===== config.mk =====
export PLATFORM = ihp-sg13g2
export DESIGN_NAME = envelope_bank
export DESIGN_NICKNAME = d
export VERILOG_FILES = /design/src/rtl/envelope_bank_pkg.sv /design/src/rtl/envelope_voice_step.sv /design/src/rtl/envelope_bank.sv
export SDC_FILE = /design/constraint.sdc
export NUM_CORES = 1
export LEC_CHECK = 0
export BUFFER_PORTS_ARGS = -buffer_cell sg13g2_buf_1
export CAP_MARGIN = 25
export CORE_UTILIZATION = 48
export CTS_CLUSTER_SIZE = 5
export DETAILED_ROUTE_END_ITERATION = 6
export PLACE_DENSITY = 0.69
export SKIP_CTS_REPAIR_TIMING = 1
export SLEW_MARGIN = 20
export SYNTH_ARGS = -nofsm -noshare
export SYNTH_HDL_FRONTEND = slang
export SYNTH_SLANG_ARGS = --single-unit

===== constraint.sdc =====
create_clock -name clock_50_000_000 -period 9.45 [get_ports clock_50_000_000]
set_input_delay 0.4725 -clock clock_50_000_000 [delete_from_list [all_inputs] [get_ports clock_50_000_000]]
set_output_delay 0.4725 -clock clock_50_000_000 [all_outputs]
set_load 0.1 [all_outputs]

===== src/rtl/envelope_bank_pkg.sv =====
// envelope_bank_pkg: envelope state encoding and sizing helpers shared by the envelope bank.
package envelope_bank_pkg;
  typedef enum logic [2:0] {IDLE, ATTACK, DECAY, SUSTAIN, RELEASE} envelope_state_t;
  function automatic int index_width(input int n);
    return n > 1 ? $clog2(n) : 1;
  endfunction
  function automatic logic [31:0] level_max(input int w);
    return (32'd1 << w) - 32'd1;
  endfunction
endpackage


===== src/rtl/envelope_voice_step.sv =====
// envelope_voice_step: one ADSR step for a single voice; the datapath shared by every voice in the bank.
module envelope_voice_step import envelope_bank_pkg::*; #(
  parameter int LEVEL_WIDTH = 16
) (
  input  envelope_state_t        state,
  input  logic [LEVEL_WIDTH-1:0] level,
  input  logic                   pend_on,
  input  logic                   pend_off,
  input  logic [LEVEL_WIDTH-1:0] attack_rate,
  input  logic [LEVEL_WIDTH-1:0] decay_rate,
  input  logic [LEVEL_WIDTH-1:0] sustain_level,
  input  logic [LEVEL_WIDTH-1:0] release_rate,
  output envelope_state_t        next_state,
  output logic [LEVEL_WIDTH-1:0] next_level,
  output logic                   ended
);
  localparam logic [LEVEL_WIDTH-1:0] MAX = LEVEL_WIDTH'(level_max(LEVEL_WIDTH));
  logic [LEVEL_WIDTH:0] sum;
  logic a_hit, d_hit, r_hit;
  assign sum   = {1'b0, level} + {1'b0, attack_rate};
  assign a_hit = attack_rate == '0 || sum >= {1'b0, MAX};
  assign d_hit = decay_rate == '0 || level < decay_rate || level - decay_rate <= sustain_level;
  assign r_hit = release_rate == '0 || level <= release_rate;
  // Note events only change the segment; the level carries over so retrigger and release are click-free.
  always_comb begin
    next_state = state;
    next_level = level;
    ended = 1'b0;
    if (pend_on) next_state = ATTACK;
    else if (pend_off && state inside {ATTACK, DECAY, SUSTAIN}) next_state = RELEASE;
    else case (state)
      ATTACK: begin
        next_state = a_hit ? DECAY : ATTACK;
        next_level = a_hit ? MAX : sum[LEVEL_WIDTH-1:0];
      end
      DECAY: begin
        next_state = d_hit ? SUSTAIN : DECAY;
        next_level = d_hit ? sustain_level : level - decay_rate;
      end
      SUSTAIN: next_level = sustain_level;
      RELEASE: begin
        next_state = r_hit ? IDLE : RELEASE;
        next_level = r_hit ? '0 : level - release_rate;
        ended = r_hit;
      end
      default: next_level = '0;
    endcase
  end
endmodule


===== src/rtl/envelope_bank.sv =====
// envelope_bank: polyphonic linear ADSR generator; one shared step datapath sweeps all voices once per
// generation tick while note events are latched per voice until that voice's turn.
module envelope_bank import envelope_bank_pkg::*; #(
  parameter int NUM_VOICES                 = 8,
  parameter int LEVEL_WIDTH                = 16,
  parameter int SYSTEM_CLOCK               = 50_000_000,
  parameter int AUDIO_GENERATION_FREQUENCY = 48_000,
  parameter int TICK_DIV                   = SYSTEM_CLOCK / AUDIO_GENERATION_FREQUENCY
) (
  input  logic                              clock_50_000_000,
  input  logic                              reset_l,
  input  logic [NUM_VOICES-1:0]             note_on,
  input  logic [NUM_VOICES-1:0]             note_off,
  input  logic [LEVEL_WIDTH-1:0]            attack_rate,
  input  logic [LEVEL_WIDTH-1:0]            decay_rate,
  input  logic [LEVEL_WIDTH-1:0]            sustain_level,
  input  logic [LEVEL_WIDTH-1:0]            release_rate,
  output logic [NUM_VOICES*LEVEL_WIDTH-1:0] envelope,
  output logic [NUM_VOICES-1:0]             envelope_end,
  output logic [NUM_VOICES-1:0]             active,
  output logic                              sweep_done
);
  localparam int CW = $clog2(TICK_DIV);
  localparam int IW = index_width(NUM_VOICES);
  localparam logic [CW-1:0] LAST  = CW'(TICK_DIV - 1);
  localparam logic [CW-1:0] VLAST = CW'(NUM_VOICES - 1);
  logic [CW-1:0] cnt;
  logic started, busy, ended;
  logic [IW-1:0] s;
  logic [NUM_VOICES-1:0] pend_on, pend_off, clr;
  envelope_state_t state [NUM_VOICES];
  logic [LEVEL_WIDTH-1:0] level [NUM_VOICES];
  envelope_state_t next_state;
  logic [LEVEL_WIDTH-1:0] next_level;
  // The sweep runs on tick counts 0..NUM_VOICES-1, but only after the counter has wrapped once.
  assign busy = started && cnt <= VLAST;
  assign s    = cnt[IW-1:0];
  assign clr  = busy ? NUM_VOICES'(1) << s : '0;
  envelope_voice_step #(.LEVEL_WIDTH(LEVEL_WIDTH)) step (
    .state(state[s]), .level(level[s]), .pend_on(pend_on[s]), .pend_off(pend_off[s]),
    .attack_rate(attack_rate), .decay_rate(decay_rate), .sustain_level(sustain_level),
    .release_rate(release_rate), .next_state(next_state), .next_level(next_level), .ended(ended)
  );
  always_ff @(posedge clock_50_000_000 or negedge reset_l) begin
    if (!reset_l) begin
      cnt <= '0;
      started <= 1'b0;
      sweep_done <= 1'b0;
      envelope_end <= '0;
      pend_on <= '0;
      pend_off <= '0;
      for (int i = 0; i < NUM_VOICES; i++) begin
        state[i] <= IDLE;
        level[i] <= '0;
      end
    end else begin
      cnt <= cnt == LAST ? '0 : cnt + 1'b1;
      started <= started || cnt == LAST;
      sweep_done <= started && cnt == VLAST;
      envelope_end <= clr & {NUM_VOICES{ended}};
      pend_on <= note_on | (pend_on & ~note_off & ~clr);
      pend_off <= ~note_on & (note_off | (pend_off & ~clr));
      if (busy) begin
        state[s] <= next_state;
        level[s] <= next_level;
      end
    end
  end
  always_comb begin
    envelope = '0;
    active = '0;
    for (int i = 0; i < NUM_VOICES; i++) begin
      envelope[i*LEVEL_WIDTH +: LEVEL_WIDTH] = level[i];
      active[i] = state[i] != IDLE;
    end
  end
endmodule

### Word level (Yosys, flattened, before mapping)

Cells that the tools add are included.
Widths: inputs -> output; s select.

| storage, ports and cells | value |
|---|---|
| register bits | 189 |
| input bits | 82 |
| output and inout bits | 145 |
| logic and storage cells | 106 |

| cells by class | value |
|---|---|
| add/sub/neg operators | 4 |
| magnitude comparators | 8 |
| equality and inequality tests | 6 |
| shift-type cells | 1 |
| muxes and demuxes | 33 |
| bitwise logic cells | 11 |
| reductions and logical operators | 21 |

Operators with widths:

| kind | count |
|---|---|
| $bwmux 128 | 1 |
| $mux 16 | 8 |
| $pmux 16 s4 | 1 |
| $bmux 16 s3 | 1 |
| $demux 16 s3 | 1 |
| $logic_not 16->1 | 3 |
| $and 8x8->8 | 5 |
| $le 16x16->1 | 2 |
| $sub 16x16->16 | 2 |
| $reduce_bool 3->1 | 9 |
| $bwmux 24 | 1 |
| $not 8->8 | 3 |
| $mux 3 | 6 |
| $add 16x16->17 | 1 |
| $ge 17x16->1 const B | 1 |
| $lt 16x16->1 | 1 |
| $or 8x8->8 | 2 |
| $add 11x1->11 const B | 1 |
| $eq 11x11->1 const B | 1 |
| $eq 11x3->1 const B | 1 |
| $le 11x3->1 const B | 1 |
| $mux 11 | 1 |
| $bmux 3 s3 | 1 |
| $demux 3 s3 | 1 |
| other kinds (15) | 29 |

### Depth between registers and ports, before layout

Gate-level depths: netlist of run 1.

| depth | value |
|---|---|
| word-level depth | 12 |
| depth in mapped cells | 29 |
| depth with buffers taken out | 17 |

### By module

A second synthesis of run 1 with hierarchy kept.

| second synthesis, totals | value |
|---|---|
| cells, all modules | 1352 |
| area, all modules | 23430.3 sq um |

Modules (own cells, without submodules):

| module | instances | cells each | area an instance (sq um) | sequential area each (sq um) |
|---|---|---|---|---|
| envelope_bank | 1 | 580 | 15645.6 | 9258.9 |
| envelope_voice_step | 1 | 772 | 7784.8 | 0.0 |

### Least setup slack after synthesis of run 1

No wires, ideal clock.

| timing path | value |
|---|---|
| kind | register -> register |
| start | register level, in the netlist envelope[35] |
| end | register level, in the netlist envelope[100] |
| library setup time | 122 ps |
| arrival | 3319 ps |
| required time | 9328 ps |
| setup slack | 6009 ps |
| cell stages (with the launch flop) | 24 |
| buffers on the path | 6 |
| clock period less this slack | 3441 ps |
| cells stage by stage | dfrbpq_1 > mux2_1 > o21ai_1 > or4_1 > buf_2 > a21o_1 > nor4_1 > a221oi_1 > buf_4 > o21ai_1 > mux2_1 > xor2_1 > or2_1 > nor3_1 > a221oi_1 > buf_2 > o21ai_1 > buf_4 > and3_2 > buf_8 > mux2_1 > a221oi_1 > buf_4 > o21ai_1 |

| between the ends | value |
|---|---|
| cells in the longest elaborated chain, start to end | 11 |
| elaborated cells between the ends (all ways) | 21 |
| classes of those cells | add/sub: 3; order compare: 4; mux: 10; reduce/logical: 4 |

RTL lines:

| item | line | RTL |
|---|---|---|
| start: declaration | envelope_bank.sv:32 | `logic [LEVEL_WIDTH-1:0] level [NUM_VOICES];` |
| start signal: indexed assignment | envelope_bank.sv:65 | `level[s] <= next_level;` |
| $bmux 16 s3 (*) | envelope_bank.sv:40 | `.state(state[s]), .level(level[s]), .pend_on(pend_on[s]), .pend_off(pend_off[s]),` |
| $mux 16 (implied by the code) (*) (2 in a row) | envelope_bank.sv:40 |  |
| $add 16x16->17 (tied with other cells) | envelope_voice_step.sv:20 | `assign sum = {1'b0, level} + {1'b0, attack_rate};` |
| $ge 17x16->1 (tied with other cells) | envelope_voice_step.sv:21 | `assign a_hit = attack_rate == '0 \|\| sum >= {1'b0, MAX};` |
| $logic_or 1x1->1, on equally long branches | envelope_voice_step.sv:21, envelope_voice_step.sv:22 |  |
| $mux 16, on equally long branches | envelope_voice_step.sv:34, envelope_voice_step.sv:38 |  |
| $pmux 16 s4 (*) | envelope_voice_step.sv:31 | `else case (state)` |
| $mux 16 (*) | envelope_voice_step.sv:30 | `else if (pend_off && state inside {ATTACK, DECAY, SUSTAIN}) next_state = RELEASE;` |
| $mux 16 (*) | envelope_voice_step.sv:29 | `if (pend_on) next_state = ATTACK;` |
| $bwmux 128 (*) | envelope_bank.sv:65 |  |

Mark *: on every way between the ends. The rest lies on a longest branch, timed or not. The select of a mux whose other input is x is not followed.
A chain may end at the register's enable or synchronous reset.

### Worst setup path in the final report of run 1

| timing path | value |
|---|---|
| start | register cnt[0] |
| end | register level, in the netlist envelope[58] |

| between the ends | value |
|---|---|
| cells in the longest elaborated chain, start to end | 12 |
| elaborated cells between the ends (all ways) | 42 |
| classes of those cells | add/sub: 3; order compare: 7; eq/ne: 4; mux: 19; bitwise: 1; reduce/logical: 8 |

RTL lines:

| item | line | RTL |
|---|---|---|
| start: declaration | envelope_bank.sv:27 | `logic [CW-1:0] cnt;` |
| start signal: assignment | envelope_bank.sv:57 | `cnt <= cnt == LAST ? '0 : cnt + 1'b1;` |
| $not 3->4 (implied by the code) | envelope_bank.sv:40, envelope_bank.sv:65 |  |
| $bmux 16 s3 | envelope_bank.sv:40 |  |
| $mux 16 (implied by the code) (2 in a row) | envelope_bank.sv:40 |  |
| $add 16x16->17 (tied with other cells) | envelope_voice_step.sv:20 |  |
| $ge 17x16->1 (tied with other cells) | envelope_voice_step.sv:21 |  |
| $logic_or 1x1->1, on equally long branches | envelope_voice_step.sv:21, envelope_voice_step.sv:22 |  |
| $mux 16, on equally long branches | envelope_voice_step.sv:34, envelope_voice_step.sv:38 |  |
| $pmux 16 s4 | envelope_voice_step.sv:31 |  |
| $mux 16 | envelope_voice_step.sv:30 |  |
| $mux 16 | envelope_voice_step.sv:29 |  |
| $bwmux 128 | envelope_bank.sv:65 |  |

Parallel ways exist; a longest one is shown, timed or not. The select of a mux whose other input is x is not followed.

==> results of run 1 <==
-- where the power goes --
part	switching (uW)	internal, uW
Combinational	85.9	45.1
Clock	255	503
Sequential	1.60	1000
-- synthesized netlist by cell type --
cell	number
a21oi_1	90
or2_1	23
nor3_1	28
inv_2	3
and3_1	11
a22oi_1	28
and4_1	6
mux2_1	96
mux4_1	25
a21o_1	31
nand3b_1	4
buf_1	149
buf_16	5
nor2_2	2
or3_1	9
nand4_1	17
nor2b_1	28
xnor2_1	79
buf_8	6
xor2_1	23
buf_4	23
or4_1	14
nor4_2	3
and2_1	38
a221oi_1	33
buf_2	29
dfrbpq_1	189
nand2b_1	41
nand3_1	47
o21ai_1	219
a21oi_2	1
nand2_1	259
nor4_1	29
nor3_2	1
inv_1	51
nor2_1	133
nand2b_2	1
and3_2	1
-- cells by family (layout without fill, tap and decap cells) --
family,count (synthesis),in the layout,share of synthesized area (%)
compound gates,402,402,15.5
buf+inv,266,453,9.13
mux,121,121,10.5
flops,189,189,36.0
simple gates,695,695,23.1
xor+xnor,102,102,5.76
-- metrics by stage --
step           setup WS, ns  hold WS, ns  util [%]  total power (uW)  area [um^2]
2_1_floorplan          6.01        0.267         -              1110        25700
3_3_place_gp           4.10        0.280      50.0              1140        26200
3_5_place_dp           3.94        0.286      50.0              1140        26200
4_1_cts                3.91        0.202      52.9              1890        27700
5_1_grt                3.36        0.201      52.9              1940        27700
6_report               3.81        0.229      52.9              1900        27700
-- final timing paths --
path | from | to | cells past startpoint
setup / recovery | cnt[0]$_DFF_PN0_ | envelope[58]$_DFFE_PN0P_ | 23
hold / removal | note_on[1] | pend_off[1]$_DFF_PN0_ | 2
setup reg to reg | cnt[0]$_DFF_PN0_ | envelope[58]$_DFFE_PN0P_ | 23
hold reg to reg | envelope[121]$_DFFE_PN0P_ | envelope[121]$_DFFE_PN0P_ | 2
max in group asynchronous | reset_l | envelope[7]$_DFFE_PN0P_ | 6
min in group asynchronous | reset_l | pend_on[3]$_DFF_PN0_ | 1
-- final cells by class --
type | count | area, um^2 | share of cell area, %
clock inverter | 3 | 16.3 | 0.0590
multi-input combinational | 1320 | 14100 | 50.9
inverter | 54 | 299 | 1.08
clock buffer | 49 | 1500 | 5.43
timing repair buffer | 347 | 2520 | 9.09
sequential | 189 | 9260 | 33.4
-- registers in the layout, indices dropped and copies added (netlist names) --
signal        flops
envelope        128
state            24
cnt              11
envelope_end      8
pend_off          8
pend_on           8
started           1
sweep_done        1
-- layer usage --
metal / vias to the layer above / part of all wire [%]
Metal5: - / 0.11
Metal4: 12 / 8.2
Metal3: 745 / 45
Metal2: 6659 / 47
Metal1: 6595 / -
==> impl_metrics.csv, run 1 <==
group,metric,value,unit
die,die_x,266,um
die,taps,0,
worst_hold_path,hold_class,"in2reg",
global_routing,use_metal3,19.9,%
critical_path,cp_num_buf_inv,6,
status,failed_checks,"fanout limit",
layout,final_nets,2043,
routing,drtAntennaViolNets,0,
routing,drc,0,
placed_design,dp_hpwl,56100,um
global_routing,grt_pass1_vias,13400,
die,coreArea,52400,um^2
power,p_leak,1.70,uW
global_routing,grt_usage,12.5,%
placed_design,place_inst,1910,
die,ios,227,
critical_path,critical_path_arrival,5.87,ns
synth,yosys_warnings,1,
timing,fmaxAchievable,177,MHz
die,dieArea,71000,um^2
synth,synth_seq_cells,189,
layout,area_delta_synth_final,7.75,%
synth,syn_inst,1775,
critical_path,slowest_delay,0.61,ns
global_routing,grt_overflow,0,
routing,vias,14000,
critical_path,cp_slowest_cell,"a221oi_1",
synth,netlist.area_leader.share,36.0,%
clock_tree,clock_latency,0.38,ns
global_routing,grt_max_degree,17,
timing,slew_headroom,68.0,%
global_routing,metal4_usage,0.872,%
routing,wl,69400,um
timing,period_minus_slack,5.64,ns
timing,tns,0,ns
critical_path,cp.required,9.67,ns
critical_path,crit_top_cell,"buf_1",
clock_tree,cts_inserted_buffers,49,
power,irDropWorstVdd,0.00122,V
die,initial_core_util,49.1,%
status,run_status,"finished with violations",
layout,layout_commonest_cell,"buf_1",
layout,layout_common_cells,"347 x buf_1, 259 x nand2_1, 219 x o21ai_1",
timing,rsz0062_at_grt,"no",
synth,yosysUniqueCellTypes,38,
clock_tree,cts_sinks,189,
timing,hold_viol_final,0,
clock_tree,clock_path_buffers,3,
routing,routedWlPerCell,35.4,um
critical_path,crit_fanout,8,
routing,routedLengthmetal2,32600,um
global_routing,grt_pass1_wl,102000,um
power,powerDensity,68.5,nW/um^2
routing,firstDrtPassIters,5,
critical_path,crit_type,"reg2reg",
run,cap_violations,0,
timing,worstMarginPinSlew,0.801,ns
clock_tree,cts_tree,"built",
routing,wl_metal3,31100,um
clock_tree,htreeDepth,5,
critical_path,critPathTopFamily,"compound AO/OA/AOI/OAI gates",
critical_path,rrSetupSlack,3.81,ns
routing,viasPerCell,7.14,
die,die_y,266,um
layout,fillCellCount,2961,
synth,syn_nets,1857,
clock_tree,cts.reportedPaths.clkPinSlew,0.03,ns
critical_path,critPathLaunchType,"flop",
placed_design,place.gp.congestion,0.562,
placed_design,io_buffers,226,
critical_path,cp-end-kind,"flop",
die,rows,60,
clock_tree,root_buffer,"buf_8",
timing,clock_skew,0.0137,ns
layout,final_layout_size_suffix_gt1_share,3.11,%
global_routing,use_metal2,30.2,%
synth,yosysSeqAreaShare,36.0,%
timing,fin_crit_sh,59.7,%
critical_path,cp_cell_sequence,"buf_1 > buf_1 > buf_1 > nand2b_1 > nand3_1 > mux2_1 > a221oi_1 > nor3_1 > a221oi_1 > buf_1 > buf_1 > o21ai_1 > nand2b_1 > a22oi_1 > nand4_1 > nor3_1 > a221oi_1 > o21ai_1 > and3_2 > buf_1 > mux2_1 > a221oi_1 > o21ai_1",
routing,dr_wl_metal4,5710,um
synth,yosysTopAreaCell,"dfrbpq_1",
synth,synth_area,25700,um^2
timing,drv_fanout,1,
timing,drv_slew,0,
global_routing,busiest_layer,"Metal2",
synth,synth_area_leaders,"dfrbpq_1 36%, o21ai_1 7.7%, nand2_1 7.3%, mux2_1 6.8%, xnor2_1 4.5%",
global_routing,antenna_found_initial,0,
synth,synth.avg_cell_area,14.5,um^2
layout,fin_cells,1962,
routing,drtIter0Drc,1150,
timing,finalSetupViolations,0,
layout,antenna_cells,0,
No activity file was read; power rests on OpenSTA's default activity.
==> run 2, diff against run 1 <==
- PLACE_DENSITY: 0.69 -> 0.72
- clock period: 9.45 -> 5.15 ns (I/O delays scaled with it)
==> run 2 against run 1 <==
  * The run still ends with fanout limit unresolved
  * Die area stayed put
  * Clock skew is 0.022 ns higher
  * Global-route usage hardly changed
  * Wire length is 0.54% higher
  * Via count is 0.59% higher
  * Sequential cell count stayed put
  * Final cell count is 1.8% higher
  * Power is 84% higher
==> impl_metrics.csv, run 2 (synthesis results as in run 1) <==
group,metric,value,unit
timing,hold_viol_final,0,
critical_path,cp-end-kind,"flop",
clock_tree,cts_sinks,189,
critical_path,crit_top_cell,"buf_1",
critical_path,cp.required,5.38,ns
timing,finalSetupViolations,0,
timing,tns,0,ns
worst_hold_path,hold_depth,3,
worst_hold_path,min_to,"pend_off[7]$_DFF_PN0_",
timing,clock_skew,0.0359,ns
power,irDropWorstVdd,0.00278,V
die,taps,0,
layout,fin_util,53.8,%
timing,fin_crit_sh,94.1,%
die,die_y,266,um
critical_path,crit_type,"reg2reg",
layout,multi_input_comb_area,14100,um^2
die,ios,227,
critical_path,rr_worst_depth,20,
status,failed_checks,"fanout limit",
clock_tree,htreeDepth,5,
timing,worstMarginPinSlew,0.730,ns
critical_path,crit_start,"cnt[0]$_DFF_PN0_",
clock_tree,clock_latency,0.39,ns
critical_path,critPathTopFamily,"compound AO/OA/AOI/OAI gates",
global_routing,grt_pass1_vias,13500,
placed_design,io_buffers,226,
layout,seqCellArea,9260,um^2
layout,final_nets,2079,
power,powerDensity,124,nW/um^2
global_routing,grt_max_degree,17,
placed_design,place_ws,0.341,ns
critical_path,crit_fanout,8,
routing,routedWlPerCell,34.9,um
layout,final_layout_size_suffix_gt1_share,3.60,%
layout,area_delta_synth_final,9.54,%
critical_path,critical_path_arrival,5.08,ns
status,run_status,"finished with violations",
die,initial_core_util,49.1,%
timing,worst_slack,0.301,ns
routing,drc,0,
power,total_power,3500,uW
critical_path,slowest_delay,0.41,ns
placed_design,place.gp.congestion,0.562,
critical_path,reg2reg_to,"envelope[103]$_DFFE_PN0P_",
critical_path,cp_slowest_cell,"o21ai_1",
timing,period_minus_slack,4.85,ns
power,p_leak,1.68,uW
routing,drtAntennaViolNets,0,
run,cap_violations,0,
clock_tree,root_buffer,"buf_8",
die,coreArea,52400,um^2
timing,drv_slew,0,
layout,layout_commonest_cell,"buf_1",
routing,drtIter0Drc,1363,
layout,layout_common_cells,"358 x buf_1, 259 x nand2_1, 219 x o21ai_1",
routing,viasPerCell,7.05,
critical_path,cp_num_buf_inv,4,
global_routing,antenna_found_initial,0,
die,dieArea,71000,um^2
critical_path,rrSetupSlack,0.30,ns
timing,drv_fanout,1,
die,rows,60,
global_routing,grt_pass1_wl,102000,um
die,die_x,266,um
timing,rsz0062_at_grt,"no",
clock_tree,clock_path_buffers,3,
routing,firstDrtPassIters,4,
critical_path,r2r_start,"cnt[0]$_DFF_PN0_",
global_routing,grt_overflow,0,
routing,wl,69800,um
global_routing,grt_usage,12.4,%
clock_tree,cts_inserted_buffers,49,
layout,fillCellCount,2935,
clock_tree,cts.reportedPaths.clkPinSlew,0.03,ns
layout,largest_reg_flops,128,
timing,slew_headroom,70.9,%
worst_hold_path,hold_class,"in2reg",
routing,vias,14100,
critical_path,critPathLaunchType,"flop",
placed_design,dp_hpwl,56100,um
clock_tree,cts_tree,"built",
critical_path,cp_cell_sequence,"buf_1 > buf_1 > buf_1 > mux2_1 > nor2_1 > nor4_2 > xor2_1 > or4_1 > o21ai_1 > nand2_1 > a21o_1 > a221oi_1 > a21oi_1 > a221oi_1 > nand3_1 > and3_2 > buf_1 > mux2_1 > o21ai_1 > o21ai_1",
layout,antenna_cells,0,
worst_hold_path,min_from,"note_off[7]",
timing,fmaxAchievable,206,MHz
==> run 2: per-stage QoR <==
step / hold slack (ns) / instances / instance area [um^2]
after global routing: 0.0159 / 1998 / 28200
after global placement: 0.282 / 1924 / 26300
after CTS: -0.0208 / 1976 / 27800
after detailed placement: 0.285 / 1924 / 26300
after floorplan: 0.267 / 1775 / 25700
final: 0.0784 / 1998 / 28200
==> run 2: worst max-delay path by stage <==
stage / cells past startpoint / slack [ns] / endpoint
CTS: 19 / 0.30 / envelope[100]$_DFFE_PN0P_
floorplan: 23 / 1.71 / envelope[100]$_DFFE_PN0P_
finish: 20 / 0.30 / envelope[103]$_DFFE_PN0P_
global placement: 21 / 0.46 / envelope[42]$_DFFE_PN0P_
detailed placement: 20 / 0.34 / envelope[105]$_DFFE_PN0P_
global route: 22 / 0.0007 / envelope[40]$_DFFE_PN0P_
==> run 2: worst min-delay path: cells and delay by family <==
family          cells  cell delay (ns)
compound gates      1             0.05
simple gates        1             0.04
buf+inv             1             0.07
==> run 2: area by class of cell <==
cell class                      count  share of cell area [%]
Clock buffer                       49                    5.34
Clock inverter                      3                  0.0580
Inverter                           54                    1.06
Multi-Input combinational cell   1320                    50.1
Sequential cell                   189                    32.9
Timing Repair Buffer              383                    10.6
==> run 2: where the power goes <==
part	switching, uW	internal (uW)
sequential	3.14	1840
combinational	162	93.1
clock	468	925
total	633	2860
==> run 2: layer usage <==
| layer | global-route usage (%) | vias up | routed length, um |
|---|---|---|---|
| Metal5 | 0.0910 | - | 190 |
| Metal4 | 0.535 | 10 | 4750 |
| Metal2 | 30.8 | 6729 | 34000 |
| Metal1 | - | 6685 | - |
| Metal3 | 19.5 | 670 | 30800 |
